==> src/rtl/spw_link_ctrl_if.sv <==
// Host/core-facing signal bundle of the SpaceWire link controller.
// The slave modport is the controller's view; the master modport drives it.
interface spw_link_ctrl_if;
  logic       CMD_START;
  logic       CMD_STOP;
  logic [2:0] CURRENTSTATE;
  logic       LINK_START;
  logic       LINK_DISABLE;
  logic       AUTOSTART;
  logic       HOST_WR;
  logic [8:0] HOST_DATA;
  logic       HOST_BUSY;
  logic       WR_DATA;
  logic [8:0] DATA_I;
  logic       TX_FULL;
  logic       RD_DATA;
  logic       RX_EMPTY;
  logic [8:0] DATA_O;
  logic       HOST_RX_VALID;
  logic [8:0] HOST_RX_DATA;
  logic       HOST_RX_ACK;
  logic       LINK_UP;
  logic       LINK_FAIL;
  logic [2:0] RETRY_CNT;
  logic [7:0] DROP_CNT;

  modport slave (
    input  CMD_START, CMD_STOP, CURRENTSTATE, HOST_WR, HOST_DATA, TX_FULL,
           RX_EMPTY, DATA_O, HOST_RX_ACK,
    output LINK_START, LINK_DISABLE, AUTOSTART, HOST_BUSY, WR_DATA, DATA_I,
           RD_DATA, HOST_RX_VALID, HOST_RX_DATA, LINK_UP, LINK_FAIL,
           RETRY_CNT, DROP_CNT
  );

  modport master (
    output CMD_START, CMD_STOP, CURRENTSTATE, HOST_WR, HOST_DATA, TX_FULL,
           RX_EMPTY, DATA_O, HOST_RX_ACK,
    input  LINK_START, LINK_DISABLE, AUTOSTART, HOST_BUSY, WR_DATA, DATA_I,
           RD_DATA, HOST_RX_VALID, HOST_RX_DATA, LINK_UP, LINK_FAIL,
           RETRY_CNT, DROP_CNT
  );
endinterface

==> src/rtl/spw_link_ctrl.sv <==
// SpaceWire link bring-up/retry controller with a 1-deep TX holding register
// and a single-outstanding-read RX path between the core FIFOs and the host.
module spw_link_ctrl #(
  parameter int START_TIMEOUT  = 20000,
  parameter int BACKOFF_CYCLES = 2560,
  parameter int MAX_RETRY      = 7
) (
  input  logic           CLOCK,
  input  logic           RESETn,
  spw_link_ctrl_if.slave lk
);
  localparam int TMAX = (START_TIMEOUT > BACKOFF_CYCLES) ? START_TIMEOUT : BACKOFF_CYCLES;
  localparam int TW   = $clog2(TMAX + 1);
  localparam logic [TW-1:0] START_LAST   = TW'(START_TIMEOUT - 1);
  localparam logic [TW-1:0] BACKOFF_LAST = TW'(BACKOFF_CYCLES - 1);
  localparam logic [2:0]    RETRY_LIM    = 3'(MAX_RETRY);
  localparam logic [2:0]    CS_RUN       = 3'd5;

  typedef enum logic [2:0] {S_OFF, S_START, S_RUN, S_BACKOFF, S_FAIL} state_e;

  state_e        state_q, state_d;
  logic [TW-1:0] tmr_q, tmr_d;
  logic [2:0]    retry_q, retry_d;
  logic [7:0]    drop_q, drop_d;
  logic          link_ok, in_run, link_on;

  assign link_ok = (lk.CURRENTSTATE == CS_RUN);
  assign in_run  = (state_q == S_RUN);
  assign link_on = (state_q == S_START) || in_run;

  always_ff @(posedge CLOCK or negedge RESETn) begin
    if (!RESETn) begin
      state_q <= S_OFF;
      tmr_q   <= '0;
      retry_q <= '0;
      drop_q  <= '0;
    end else begin
      state_q <= state_d;
      tmr_q   <= tmr_d;
      retry_q <= retry_d;
      drop_q  <= drop_d;
    end
  end

  // One timer serves both the start timeout and the backoff hold.
  always_comb begin
    state_d = state_q;
    tmr_d   = tmr_q;
    retry_d = retry_q;
    drop_d  = drop_q;
    if (lk.CMD_STOP) begin
      state_d = S_OFF;
    end else begin
      case (state_q)
        S_OFF, S_FAIL: if (lk.CMD_START) begin
          state_d = S_START;
          tmr_d   = '0;
          retry_d = '0;
        end
        S_START: begin
          if (link_ok) begin
            state_d = S_RUN;
            tmr_d   = '0;
          end else if (tmr_q == START_LAST) begin
            tmr_d = '0;
            if (retry_q == RETRY_LIM) begin
              state_d = S_FAIL;
            end else begin
              state_d = S_BACKOFF;
              retry_d = retry_q + 3'd1;
            end
          end else begin
            tmr_d = tmr_q + 1'b1;
          end
        end
        S_RUN: if (!link_ok) begin
          state_d = S_BACKOFF;
          tmr_d   = '0;
          if (drop_q != 8'hFF) drop_d = drop_q + 8'd1;
        end
        S_BACKOFF: begin
          if (tmr_q == BACKOFF_LAST) begin
            state_d = S_START;
            tmr_d   = '0;
          end else begin
            tmr_d = tmr_q + 1'b1;
          end
        end
        default: state_d = S_OFF;
      endcase
    end
  end

  assign lk.LINK_START   = link_on;
  assign lk.AUTOSTART    = link_on;
  assign lk.LINK_DISABLE = !link_on;
  assign lk.LINK_UP      = in_run;
  assign lk.LINK_FAIL    = (state_q == S_FAIL);
  assign lk.RETRY_CNT    = retry_q;
  assign lk.DROP_CNT     = drop_q;

  // TX holding register: survives link drops, only reset discards it.
  logic       tx_full_q;
  logic [8:0] tx_data_q;
  logic       tx_wr;

  assign tx_wr        = tx_full_q && in_run && !lk.TX_FULL;
  assign lk.WR_DATA   = tx_wr;
  assign lk.DATA_I    = tx_data_q;
  assign lk.HOST_BUSY = tx_full_q;

  always_ff @(posedge CLOCK or negedge RESETn) begin
    if (!RESETn) begin
      tx_full_q <= 1'b0;
      tx_data_q <= '0;
    end else if (tx_wr) begin
      tx_full_q <= 1'b0;
    end else if (lk.HOST_WR && !tx_full_q) begin
      tx_full_q <= 1'b1;
      tx_data_q <= lk.HOST_DATA;
    end
  end

  // RX: the core FIFO presents DATA_O the cycle after RD_DATA; capture then.
  logic       rd_pend_q, rx_vld_q, rx_rd;
  logic [8:0] rx_data_q;

  assign rx_rd            = in_run && !lk.RX_EMPTY && !rx_vld_q && !rd_pend_q;
  assign lk.RD_DATA       = rx_rd;
  assign lk.HOST_RX_VALID = rx_vld_q;
  assign lk.HOST_RX_DATA  = rx_data_q;

  always_ff @(posedge CLOCK or negedge RESETn) begin
    if (!RESETn) begin
      rd_pend_q <= 1'b0;
      rx_vld_q  <= 1'b0;
      rx_data_q <= '0;
    end else begin
      rd_pend_q <= rx_rd;
      if (rd_pend_q) begin
        rx_vld_q  <= 1'b1;
        rx_data_q <= lk.DATA_O;
      end else if (rx_vld_q && lk.HOST_RX_ACK) begin
        rx_vld_q <= 1'b0;
      end
    end
  end
endmodule

==> src/flat_wrapper.sv <==
// flat-port wrapper written by rule: the top's interface ports become plain ports
module spw_link_ctrl_flat 
#(
  parameter int START_TIMEOUT  = 20000,
  parameter int BACKOFF_CYCLES = 2560,
  parameter int MAX_RETRY      = 7
)
  (CLOCK, RESETn, lk_CMD_START, lk_CMD_STOP, lk_CURRENTSTATE, lk_HOST_WR, lk_HOST_DATA, lk_TX_FULL, lk_RX_EMPTY, lk_DATA_O, lk_HOST_RX_ACK, lk_LINK_START, lk_LINK_DISABLE, lk_AUTOSTART, lk_HOST_BUSY, lk_WR_DATA, lk_DATA_I, lk_RD_DATA, lk_HOST_RX_VALID, lk_HOST_RX_DATA, lk_LINK_UP, lk_LINK_FAIL, lk_RETRY_CNT, lk_DROP_CNT);
  spw_link_ctrl_if lk_i ();
  input  logic CLOCK;
  input  logic RESETn;
  input wire logic [$bits(lk_i.CMD_START)-1:0] lk_CMD_START;
  input wire logic [$bits(lk_i.CMD_STOP)-1:0] lk_CMD_STOP;
  input wire logic [$bits(lk_i.CURRENTSTATE)-1:0] lk_CURRENTSTATE;
  input wire logic [$bits(lk_i.HOST_WR)-1:0] lk_HOST_WR;
  input wire logic [$bits(lk_i.HOST_DATA)-1:0] lk_HOST_DATA;
  input wire logic [$bits(lk_i.TX_FULL)-1:0] lk_TX_FULL;
  input wire logic [$bits(lk_i.RX_EMPTY)-1:0] lk_RX_EMPTY;
  input wire logic [$bits(lk_i.DATA_O)-1:0] lk_DATA_O;
  input wire logic [$bits(lk_i.HOST_RX_ACK)-1:0] lk_HOST_RX_ACK;
  output wire logic [$bits(lk_i.LINK_START)-1:0] lk_LINK_START;
  output wire logic [$bits(lk_i.LINK_DISABLE)-1:0] lk_LINK_DISABLE;
  output wire logic [$bits(lk_i.AUTOSTART)-1:0] lk_AUTOSTART;
  output wire logic [$bits(lk_i.HOST_BUSY)-1:0] lk_HOST_BUSY;
  output wire logic [$bits(lk_i.WR_DATA)-1:0] lk_WR_DATA;
  output wire logic [$bits(lk_i.DATA_I)-1:0] lk_DATA_I;
  output wire logic [$bits(lk_i.RD_DATA)-1:0] lk_RD_DATA;
  output wire logic [$bits(lk_i.HOST_RX_VALID)-1:0] lk_HOST_RX_VALID;
  output wire logic [$bits(lk_i.HOST_RX_DATA)-1:0] lk_HOST_RX_DATA;
  output wire logic [$bits(lk_i.LINK_UP)-1:0] lk_LINK_UP;
  output wire logic [$bits(lk_i.LINK_FAIL)-1:0] lk_LINK_FAIL;
  output wire logic [$bits(lk_i.RETRY_CNT)-1:0] lk_RETRY_CNT;
  output wire logic [$bits(lk_i.DROP_CNT)-1:0] lk_DROP_CNT;
  assign lk_i.CMD_START = lk_CMD_START;
  assign lk_i.CMD_STOP = lk_CMD_STOP;
  assign lk_i.CURRENTSTATE = lk_CURRENTSTATE;
  assign lk_i.HOST_WR = lk_HOST_WR;
  assign lk_i.HOST_DATA = lk_HOST_DATA;
  assign lk_i.TX_FULL = lk_TX_FULL;
  assign lk_i.RX_EMPTY = lk_RX_EMPTY;
  assign lk_i.DATA_O = lk_DATA_O;
  assign lk_i.HOST_RX_ACK = lk_HOST_RX_ACK;
  assign lk_LINK_START = lk_i.LINK_START;
  assign lk_LINK_DISABLE = lk_i.LINK_DISABLE;
  assign lk_AUTOSTART = lk_i.AUTOSTART;
  assign lk_HOST_BUSY = lk_i.HOST_BUSY;
  assign lk_WR_DATA = lk_i.WR_DATA;
  assign lk_DATA_I = lk_i.DATA_I;
  assign lk_RD_DATA = lk_i.RD_DATA;
  assign lk_HOST_RX_VALID = lk_i.HOST_RX_VALID;
  assign lk_HOST_RX_DATA = lk_i.HOST_RX_DATA;
  assign lk_LINK_UP = lk_i.LINK_UP;
  assign lk_LINK_FAIL = lk_i.LINK_FAIL;
  assign lk_RETRY_CNT = lk_i.RETRY_CNT;
  assign lk_DROP_CNT = lk_i.DROP_CNT;
  spw_link_ctrl #(.START_TIMEOUT(START_TIMEOUT), .BACKOFF_CYCLES(BACKOFF_CYCLES), .MAX_RETRY(MAX_RETRY)) u_core (.CLOCK(CLOCK), .RESETn(RESETn), .lk(lk_i));
endmodule
==> config.mk <==
export PLATFORM = ihp-sg13g2
export DESIGN_NAME = spw_link_ctrl_flat
export DESIGN_NICKNAME = d
export VERILOG_FILES = /design/src/rtl/spw_link_ctrl_if.sv /design/src/rtl/spw_link_ctrl.sv /design/src/flat_wrapper.sv
export SDC_FILE = /design/constraint.sdc
export NUM_CORES = 1
export LEC_CHECK = 0
export BUFFER_PORTS_ARGS = -buffer_cell sg13g2_buf_4
export CELL_PAD_IN_SITES_DETAIL_PLACEMENT = 0
export CELL_PAD_IN_SITES_GLOBAL_PLACEMENT = 1
export CORE_MARGIN = 25
export CORE_UTILIZATION = 46
export CTS_CLUSTER_DIAMETER = 120
export CTS_CLUSTER_SIZE = 6
export DETAILED_ROUTE_END_ITERATION = 10
export GPL_TIMING_DRIVEN = 0
export HOLD_SLACK_MARGIN = 0.06
export PLACE_DENSITY_LB_ADDON = 0.08
export SETUP_SLACK_MARGIN = 0.02
export SYNTH_ARGS = -nofsm -noshare
export SYNTH_HDL_FRONTEND = slang
export SYNTH_SLANG_ARGS = --single-unit
==> constraint.sdc <==
create_clock -name CLOCK -period 2.85 [get_ports CLOCK]
set_clock_uncertainty 0.1 [all_clocks]
set_input_delay 0.57 -clock CLOCK [delete_from_list [all_inputs] [get_ports CLOCK]]
set_output_delay 0.57 -clock CLOCK [all_outputs]
set_load 0.01 [all_outputs]
==> impl_metrics.yaml, run 1 <==
placed_design:
  port_buffers: 65
  dp_worst_setup_slack_ns: 0.780
  placedCellCount: 323
  gpl.final_weighted_congestion: 0.566
  detailed_place_hpwl_mm: 7.37
cts:
  cts_tree: "built"
  post_cts.repair.setup_buffers: 0
  cts_buffer_depth: 2
  ctsResizeCount: 0
  cts.sink_count: 50
  cts-buffers-inserted: 9
  clk_latency_ns: 0.23
  htreeDepth: 3
  cts.reportedPaths.clkPinSlew_ns: 0.05
  clock_tree.root_cell: "sg13g2_buf_4"
  cts_hold_repair.buffers: 0
sta:
  final_setup_tns_ns: 0
  min_period_ns: 1.84
  final.setup.worst_slack_ns: 1.01
  maxSlewHeadroom: 0.878
  final.hold.worst_slack_ns: 0.200
  setup_viol_count_final: 0
  achievable_freq_mhz: 544
  slew_viol_final: 0
  report.final.hold_viol_count: 0
  fanout_violations: 0
  timing.final.crit_share: 0.645
  tightestPinTransition_ns: 0.307
  rsz_0062_raised_after_global_routing: "false"
worst_setup_path:
  ff2ff_path_depth: 8
  worstReg2RegStart: "u_core.tmr_q[0]$_DFFE_PN0P_"
  crit_start: "lk_CURRENTSTATE[1]"
  critPathKind: "input port to register"
  cpMaxStageDelayCell: "sg13g2_a21oi_1"
  crit_path_max_fanout: 8
  crit_chain: "buf_4 -> nand3b_1 -> buf_8 -> buf_1 -> nand3b_1 -> a21oi_1 -> nand2b_1 -> or2_1 -> o21ai_1"
  worst_path_most_repeated_cell: "sg13g2_nand3b_1"
  timing.critical_path.to_type: "register"
  critical_path_cell_count: 9
  crit_buf_inv: 3
  worst_ep_required_time_ns: 2.86
  timing.critical_path.slowest_cell_delay_ns: 0.29
  critical_path.reg2reg.endpoint: "u_core.state_q[1]$_DFFE_PN0P_"
  timing.critical_path.from_type: "input port"
  critical_path.top_delay_family: "simple AND/OR/NAND/NOR gates"
  crit_path_end: "u_core.tmr_q[7]$_DFFE_PN0P_"
  setup_slack_reg_to_reg_ns: 1.21
  worstPathArrival_ns: 1.85
min_path:
  class_of_the_most_critical_hold_timing_path: "register to register"
  hold_path_startpoint: "u_core.lk.DROP_CNT[4]$_DFFE_PN0P_"
  min_delay_path_depth: 1
synth:
  post_synth_inst_count: 243
  synth_area_leaders: "sg13g2_dfrbpq_1 (55%), sg13g2_mux2_1 (8.5%), sg13g2_o21ai_1 (5.3%)"
  synth_top_area_cell: "sg13g2_dfrbpq_1"
  synth-seq-cells: 50
  synthMostInstantiatedCell: "sg13g2_dfrbpq_1"
  yosysWarningCount: 1
  seq_area_frac_synth: 0.549
  synth.cells.most_frequent: "sg13g2_dfrbpq_1 (50), sg13g2_o21ai_1 (26), sg13g2_mux2_1 (21)"
  synth_cell_type_count: 27
  syn-num-nets: 272
  syn-cell-area_um2: 4470
  synthesis.area_per_instance_um2: 18.4
  synth_ff_type: "sg13g2_dfrbpq_1"
  synth_top_area_frac: 0.549
global_routing:
  first_global_vias: 2141
  grt_overflow_total: 0
  global_route_wire_length_before_repair_mm: 14.3
  number_of_antenna_violations_at_the_first_check_in_global_routing: 0
  grt.total_usage: 0.0585
  maximum_number_of_pins_on_one_net_before_global_route_repair: 9
die:
  floorplan.initialDensity: 0.483
  die_width_um: 149
  floorplan.tapcells: 0
  placementRows: 25
  core_um2: 9250
  die_y_um: 149
  num_io_pins: 67
  design.die.area_um2: 22100
power:
  cellPowerDensity_nw_per_um2: 391
  static_leakage_nw: 257
  power.ir.vdd_worst_mv: 3.36
routing:
  route.detailed.wl_per_inst_um: 27.3
  initialDrtViolationCount: 101
  drtAntennaViolNets: 0
  totalWireLength_mm: 9.23
  detailroute.via_count: 2017
  drt_pass1_iterations: 4
  remaining_drc_errors: 0
  route.detailed.vias_per_inst: 5.97
finish:
  num-nets-final: 363
  post_route_cells_drive_above_1_share: 0.234
  final_cell_count_no_fill: 338
  antenna_cells: 0
  fin_util: 0.614
  area_growth_syn_to_layout_pct: 27.2
job:
  drv_cap: 0
run_status:
  result_of_the_run: "complete, no violations"
-- report_power, final --
| group | internal (W) | total (W) | switching [W] |
|---|---|---|---|
| Combinational | 0.000359 | 0.000635 | 0.000276 |
| Sequential | 0.00121 | 0.00130 | 0.0000952 |
| Clock | 0.000123 | 0.000281 | 0.000158 |
-- through the flow --
stage	total power, W	instance area (um^2)
CTS	0.00225	5680
global route	0.00234	5680
global placement	0.00194	5410
floorplan	0.00159	4470
detailed placement	0.00196	5520
finish	0.00222	5680
-- flip-flops by register name (all words and copies together) (netlist names) --
signal / count
u_core.tmr_q: 15
u_core.lk.DATA_I: 9
u_core.lk.HOST_RX_DATA: 9
u_core.lk.DROP_CNT: 8
u_core.lk.RETRY_CNT: 3
u_core.state_q: 3
u_core.lk.HOST_BUSY: 1
u_core.lk.HOST_RX_VALID: 1
u_core.rd_pend_q: 1
-- routing by layer --
metal	wire length, um	global-route usage	part of all wire
Metal2	4680	0.143	0.51
Metal3	4390	0.0967	0.48
Metal4	152	0	0.016
Metal5	9	0	0.00098
-- cells in the final DEF, fill, tap and decap left out --
cell type / instances
sg13g2_buf_4: 75
sg13g2_dfrbpq_1: 50
sg13g2_o21ai_1: 26
sg13g2_buf_1: 21
sg13g2_mux2_1: 21
sg13g2_nor2_1: 19
sg13g2_inv_1: 18
sg13g2_a21oi_1: 18
sg13g2_nand3_1: 12
sg13g2_nand2_1: 10
sg13g2_nand2b_1: 9
sg13g2_nand4_1: 8
sg13g2_and2_1: 6
sg13g2_nor2b_1: 6
sg13g2_xor2_1: 5
sg13g2_xnor2_1: 5
sg13g2_or2_1: 4
sg13g2_nor3_1: 4
sg13g2_nand3b_1: 4
sg13g2_and3_1: 4
sg13g2_a21o_1: 4
sg13g2_buf_8: 3
sg13g2_nor4_1: 2
sg13g2_or4_1: 1
sg13g2_and4_1: 1
sg13g2_a22oi_1: 1
sg13g2_nor2b_2: 1
-- cells by family (layout without fill, tap and decap cells) --
group	count (synthesis)	in the layout	synth area share
xor gates and xnor gates	10	10	0.0325
DFF	50	50	0.549
and+or+nand+nor	91	91	0.187
buffers and inverters	22	117	0.0435
AOI/OAI and AO/OA	49	49	0.103
muxes	21	21	0.0853
-- cell type report --
| type | instances | area, um^2 |
|---|---|---|
| fill | 498 | 3570 |
| buffer | 10 | 129 |
| timing repair buffer | 80 | 1050 |
| multi-input combinational | 171 | 1820 |
| inverter | 12 | 65.3 |
| clock buffer | 9 | 131 |
| sequential | 50 | 2450 |
| clock inverter | 6 | 32.7 |
-- how the worst min path moves through the flow --
stage | end | slack, ns
3_3_place_gp | u_core.tmr_q[4]$_DFFE_PN0P_ | 0.18
2_1_floorplan | u_core.tmr_q[4]$_DFFE_PN0P_ | 0.17
3_5_place_dp | u_core.tmr_q[4]$_DFFE_PN0P_ | 0.19
4_1_cts | u_core.tmr_q[4]$_DFFE_PN0P_ | 0.20
5_1_grt | u_core.tmr_q[4]$_DFFE_PN0P_ | 0.23
6_report | u_core.lk.DROP_CNT[4]$_DFFE_PN0P_ | 0.20
Power figures use the tool's default switching activity.
==> inputs of run 2 (changes only) <==
CORE_UTILIZATION = 43   (was 46)
clock period = 1.9 ns   (was 2.85 ns; I/O delays follow)
==> run 2 against run 1 <==
Die area is 4.6% higher. Sequential cell count stayed put. Clock power grew 50%. Wire length is 1.1% lower. Sequential share of layout area stayed put. Via count shrank 0.40%. Global-route usage shrank 0.38 points. Critical path type is now register to register. Sequential power up 50%. Final cell count unchanged. Highest routed layer is now Metal4. Register-to-register slack worse by 1.0 ns. Power up 50%.
==> impl_metrics.yaml, run 2 (synthesized netlist as in run 1, its figures left out) <==
run_status:
  result_of_the_run: "complete, no violations"
die:
  floorplan.tapcells: 0
  floorplan.initialDensity: 0.449
  design.die.area_um2: 23100
  num_io_pins: 67
  placementRows: 26
  die_width_um: 152
  core_um2: 9950
  die_y_um: 152
sta:
  report.final.hold_viol_count: 0
  min_period_ns: 1.69
  achievable_freq_mhz: 593
  rsz_0062_raised_after_global_routing: "false"
  final_setup_tns_ns: 0
  fanout_violations: 0
  tightestPinTransition_ns: 0.309
  setup_viol_count_final: 0
  maxSlewHeadroom: 0.877
  timing.final.crit_share: 0.887
  slew_viol_final: 0
  final.hold.worst_slack_ns: 0.192
finish:
  area_growth_syn_to_layout_pct: 27.2
  layout.cells.most_common_list: "sg13g2_buf_4 (75), sg13g2_dfrbpq_1 (50), sg13g2_o21ai_1 (26)"
  largest_register_ffs: 15
  layout.filler_cells: 542
  total_area_of_multi_input_combinational_cells_um2: 1820
  post_route_cells_drive_above_1_share: 0.234
  stdcell_area_um2: 5680
  registers.top_by_ff_count: "u_core.tmr_q"
  antenna_cells: 0
  layout_commonest_cell: "sg13g2_buf_4"
  sequential_cell_area_um2: 2450
  num-nets-final: 363
placed_design:
  gpl.final_weighted_congestion: 0.532
  detailed_place_hpwl_mm: 7.24
  dpl_cell_area_um2: 5520
  port_buffers: 65
worst_setup_path:
  crit_chain: "and3_1 -> buf_8 -> and4_1 -> buf_8 -> nand4_1 -> a22oi_1 -> nor2b_2 -> mux2_1"
  worstPathArrival_ns: 1.71
  critical_path.top_delay_family: "simple AND/OR/NAND/NOR gates"
  critPathKind: "register to register"
  ff2ff_path_depth: 8
  crit_path_max_fanout: 7
  worst_path_most_repeated_cell: "sg13g2_buf_8"
  timing.critical_path.from_type: "register"
  critical_path.reg2reg.endpoint: "u_core.state_q[1]$_DFFE_PN0P_"
  worstReg2RegStart: "u_core.tmr_q[0]$_DFFE_PN0P_"
  timing.critical_path.slowest_cell_delay_ns: 0.25
  worst_ep_required_time_ns: 1.92
  crit_buf_inv: 2
  timing.critical_path.to_type: "register"
  cpMaxStageDelayCell: "sg13g2_dfrbpq_1"
  setup_slack_reg_to_reg_ns: 0.21
min_path:
  hold_path_startpoint: "lk_RX_EMPTY"
  class_of_the_most_critical_hold_timing_path: "input port to register"
  min_delay_worst_endpoint: "u_core.rd_pend_q$_DFF_PN0_"
  min_delay_path_depth: 2
routing:
  route.detailed.vias_per_inst: 5.94
  remaining_drc_errors: 0
  routedLengthmetal2_mm: 4.52
  drtAntennaViolNets: 0
  wl_metal3_mm: 4.52
  detailroute.via_count: 2009
  drt_pass1_iterations: 4
  initialDrtViolationCount: 94
  wl_metal4_um: 87
  highest-signal-layer: "Metal4"
  totalWireLength_mm: 9.12
  route.detailed.wl_per_inst_um: 27.0
cts:
  cts.reportedPaths.clkPinSlew_ns: 0.05
  cts-buffers-inserted: 9
  clk_latency_ns: 0.23
  cts_buffer_depth: 2
  post_cts.repair.setup_buffers: 0
  cts_tree: "built"
  clock_tree.root_cell: "sg13g2_buf_4"
  htreeDepth: 3
  cts_hold_repair.buffers: 0
  ctsResizeCount: 0
  cts.sink_count: 50
global_routing:
  maximum_number_of_pins_on_one_net_before_global_route_repair: 9
  grt.total_usage: 0.0547
  grt_overflow_total: 0
  first_global_vias: 2094
  number_of_antenna_violations_at_the_first_check_in_global_routing: 0
  global_route_wire_length_before_repair_mm: 14.2
power:
  cellPowerDensity_nw_per_um2: 585
  static_leakage_nw: 302
  power.ir.vdd_worst_mv: 3.64
job:
  drv_cap: 0
[run 2: cell counts in the layout (fill, tap and decap cells not counted)]
Identical to the previous run, type by type.
[run 2: where the power goes]
group          switching (W)  total, W  internal [W]
Clock               0.000238  0.000422      0.000184
Sequential          0.000140   0.00195       0.00181
Combinational       0.000408  0.000947      0.000539
Total               0.000787   0.00332       0.00254
[run 2: how the worst max path moves through the flow]
stage / startpoint / to / slack (ns) / cells after the start
final: u_core.tmr_q[0]$_DFFE_PN0P_ / u_core.state_q[1]$_DFFE_PN0P_ / 0.21 / 8
after detailed placement: lk_CURRENTSTATE[1] / u_core.tmr_q[4]$_DFFE_PN0P_ / 0.007 / 10
after global routing: u_core.state_q[1]$_DFFE_PN0P_ / lk_RD_DATA / 0.12 / 4
after global placement: lk_CURRENTSTATE[1] / u_core.tmr_q[7]$_DFFE_PN0P_ / 0.23 / 8
after floorplan: u_core.tmr_q[0]$_DFFE_PN0P_ / u_core.state_q[1]$_DFFE_PN0P_ / 0.42 / 8
after CTS: u_core.tmr_q[0]$_DFFE_PN0P_ / u_core.state_q[1]$_DFFE_PN0P_ / 0.22 / 8
[run 2: through the flow]
step | instances | utilization | setup slack [ns] | total power (W)
2_1_floorplan | 243 | - | 0.422 | 0.00239
3_5_place_dp | 323 | 0.554 | 0.00651 | 0.00294
3_3_place_gp | 308 | 0.543 | 0.227 | 0.00291
6_report | 338 | 0.571 | 0.215 | 0.00332
5_1_grt | 338 | 0.571 | 0.124 | 0.00350
4_1_cts | 338 | 0.571 | 0.216 | 0.00336
[run 2: per-layer routing]
metal | global-route usage | up-vias
Metal1 | - | 1063
Metal2 | 0.128 | 928
Metal3 | 0.0943 | 18
Metal4 | 0 | 0
Metal5 | 0 | -
[run 2: area by class of cell]
cell class | count | share of cell area
repair buffers | 80 | 0.185
multi-input cells | 171 | 0.321
clock buffers | 9 | 0.0230
inverters | 12 | 0.0115
clock inverters | 6 | 0.00575
flip-flops and latches | 50 | 0.431
plain buffers | 10 | 0.0227
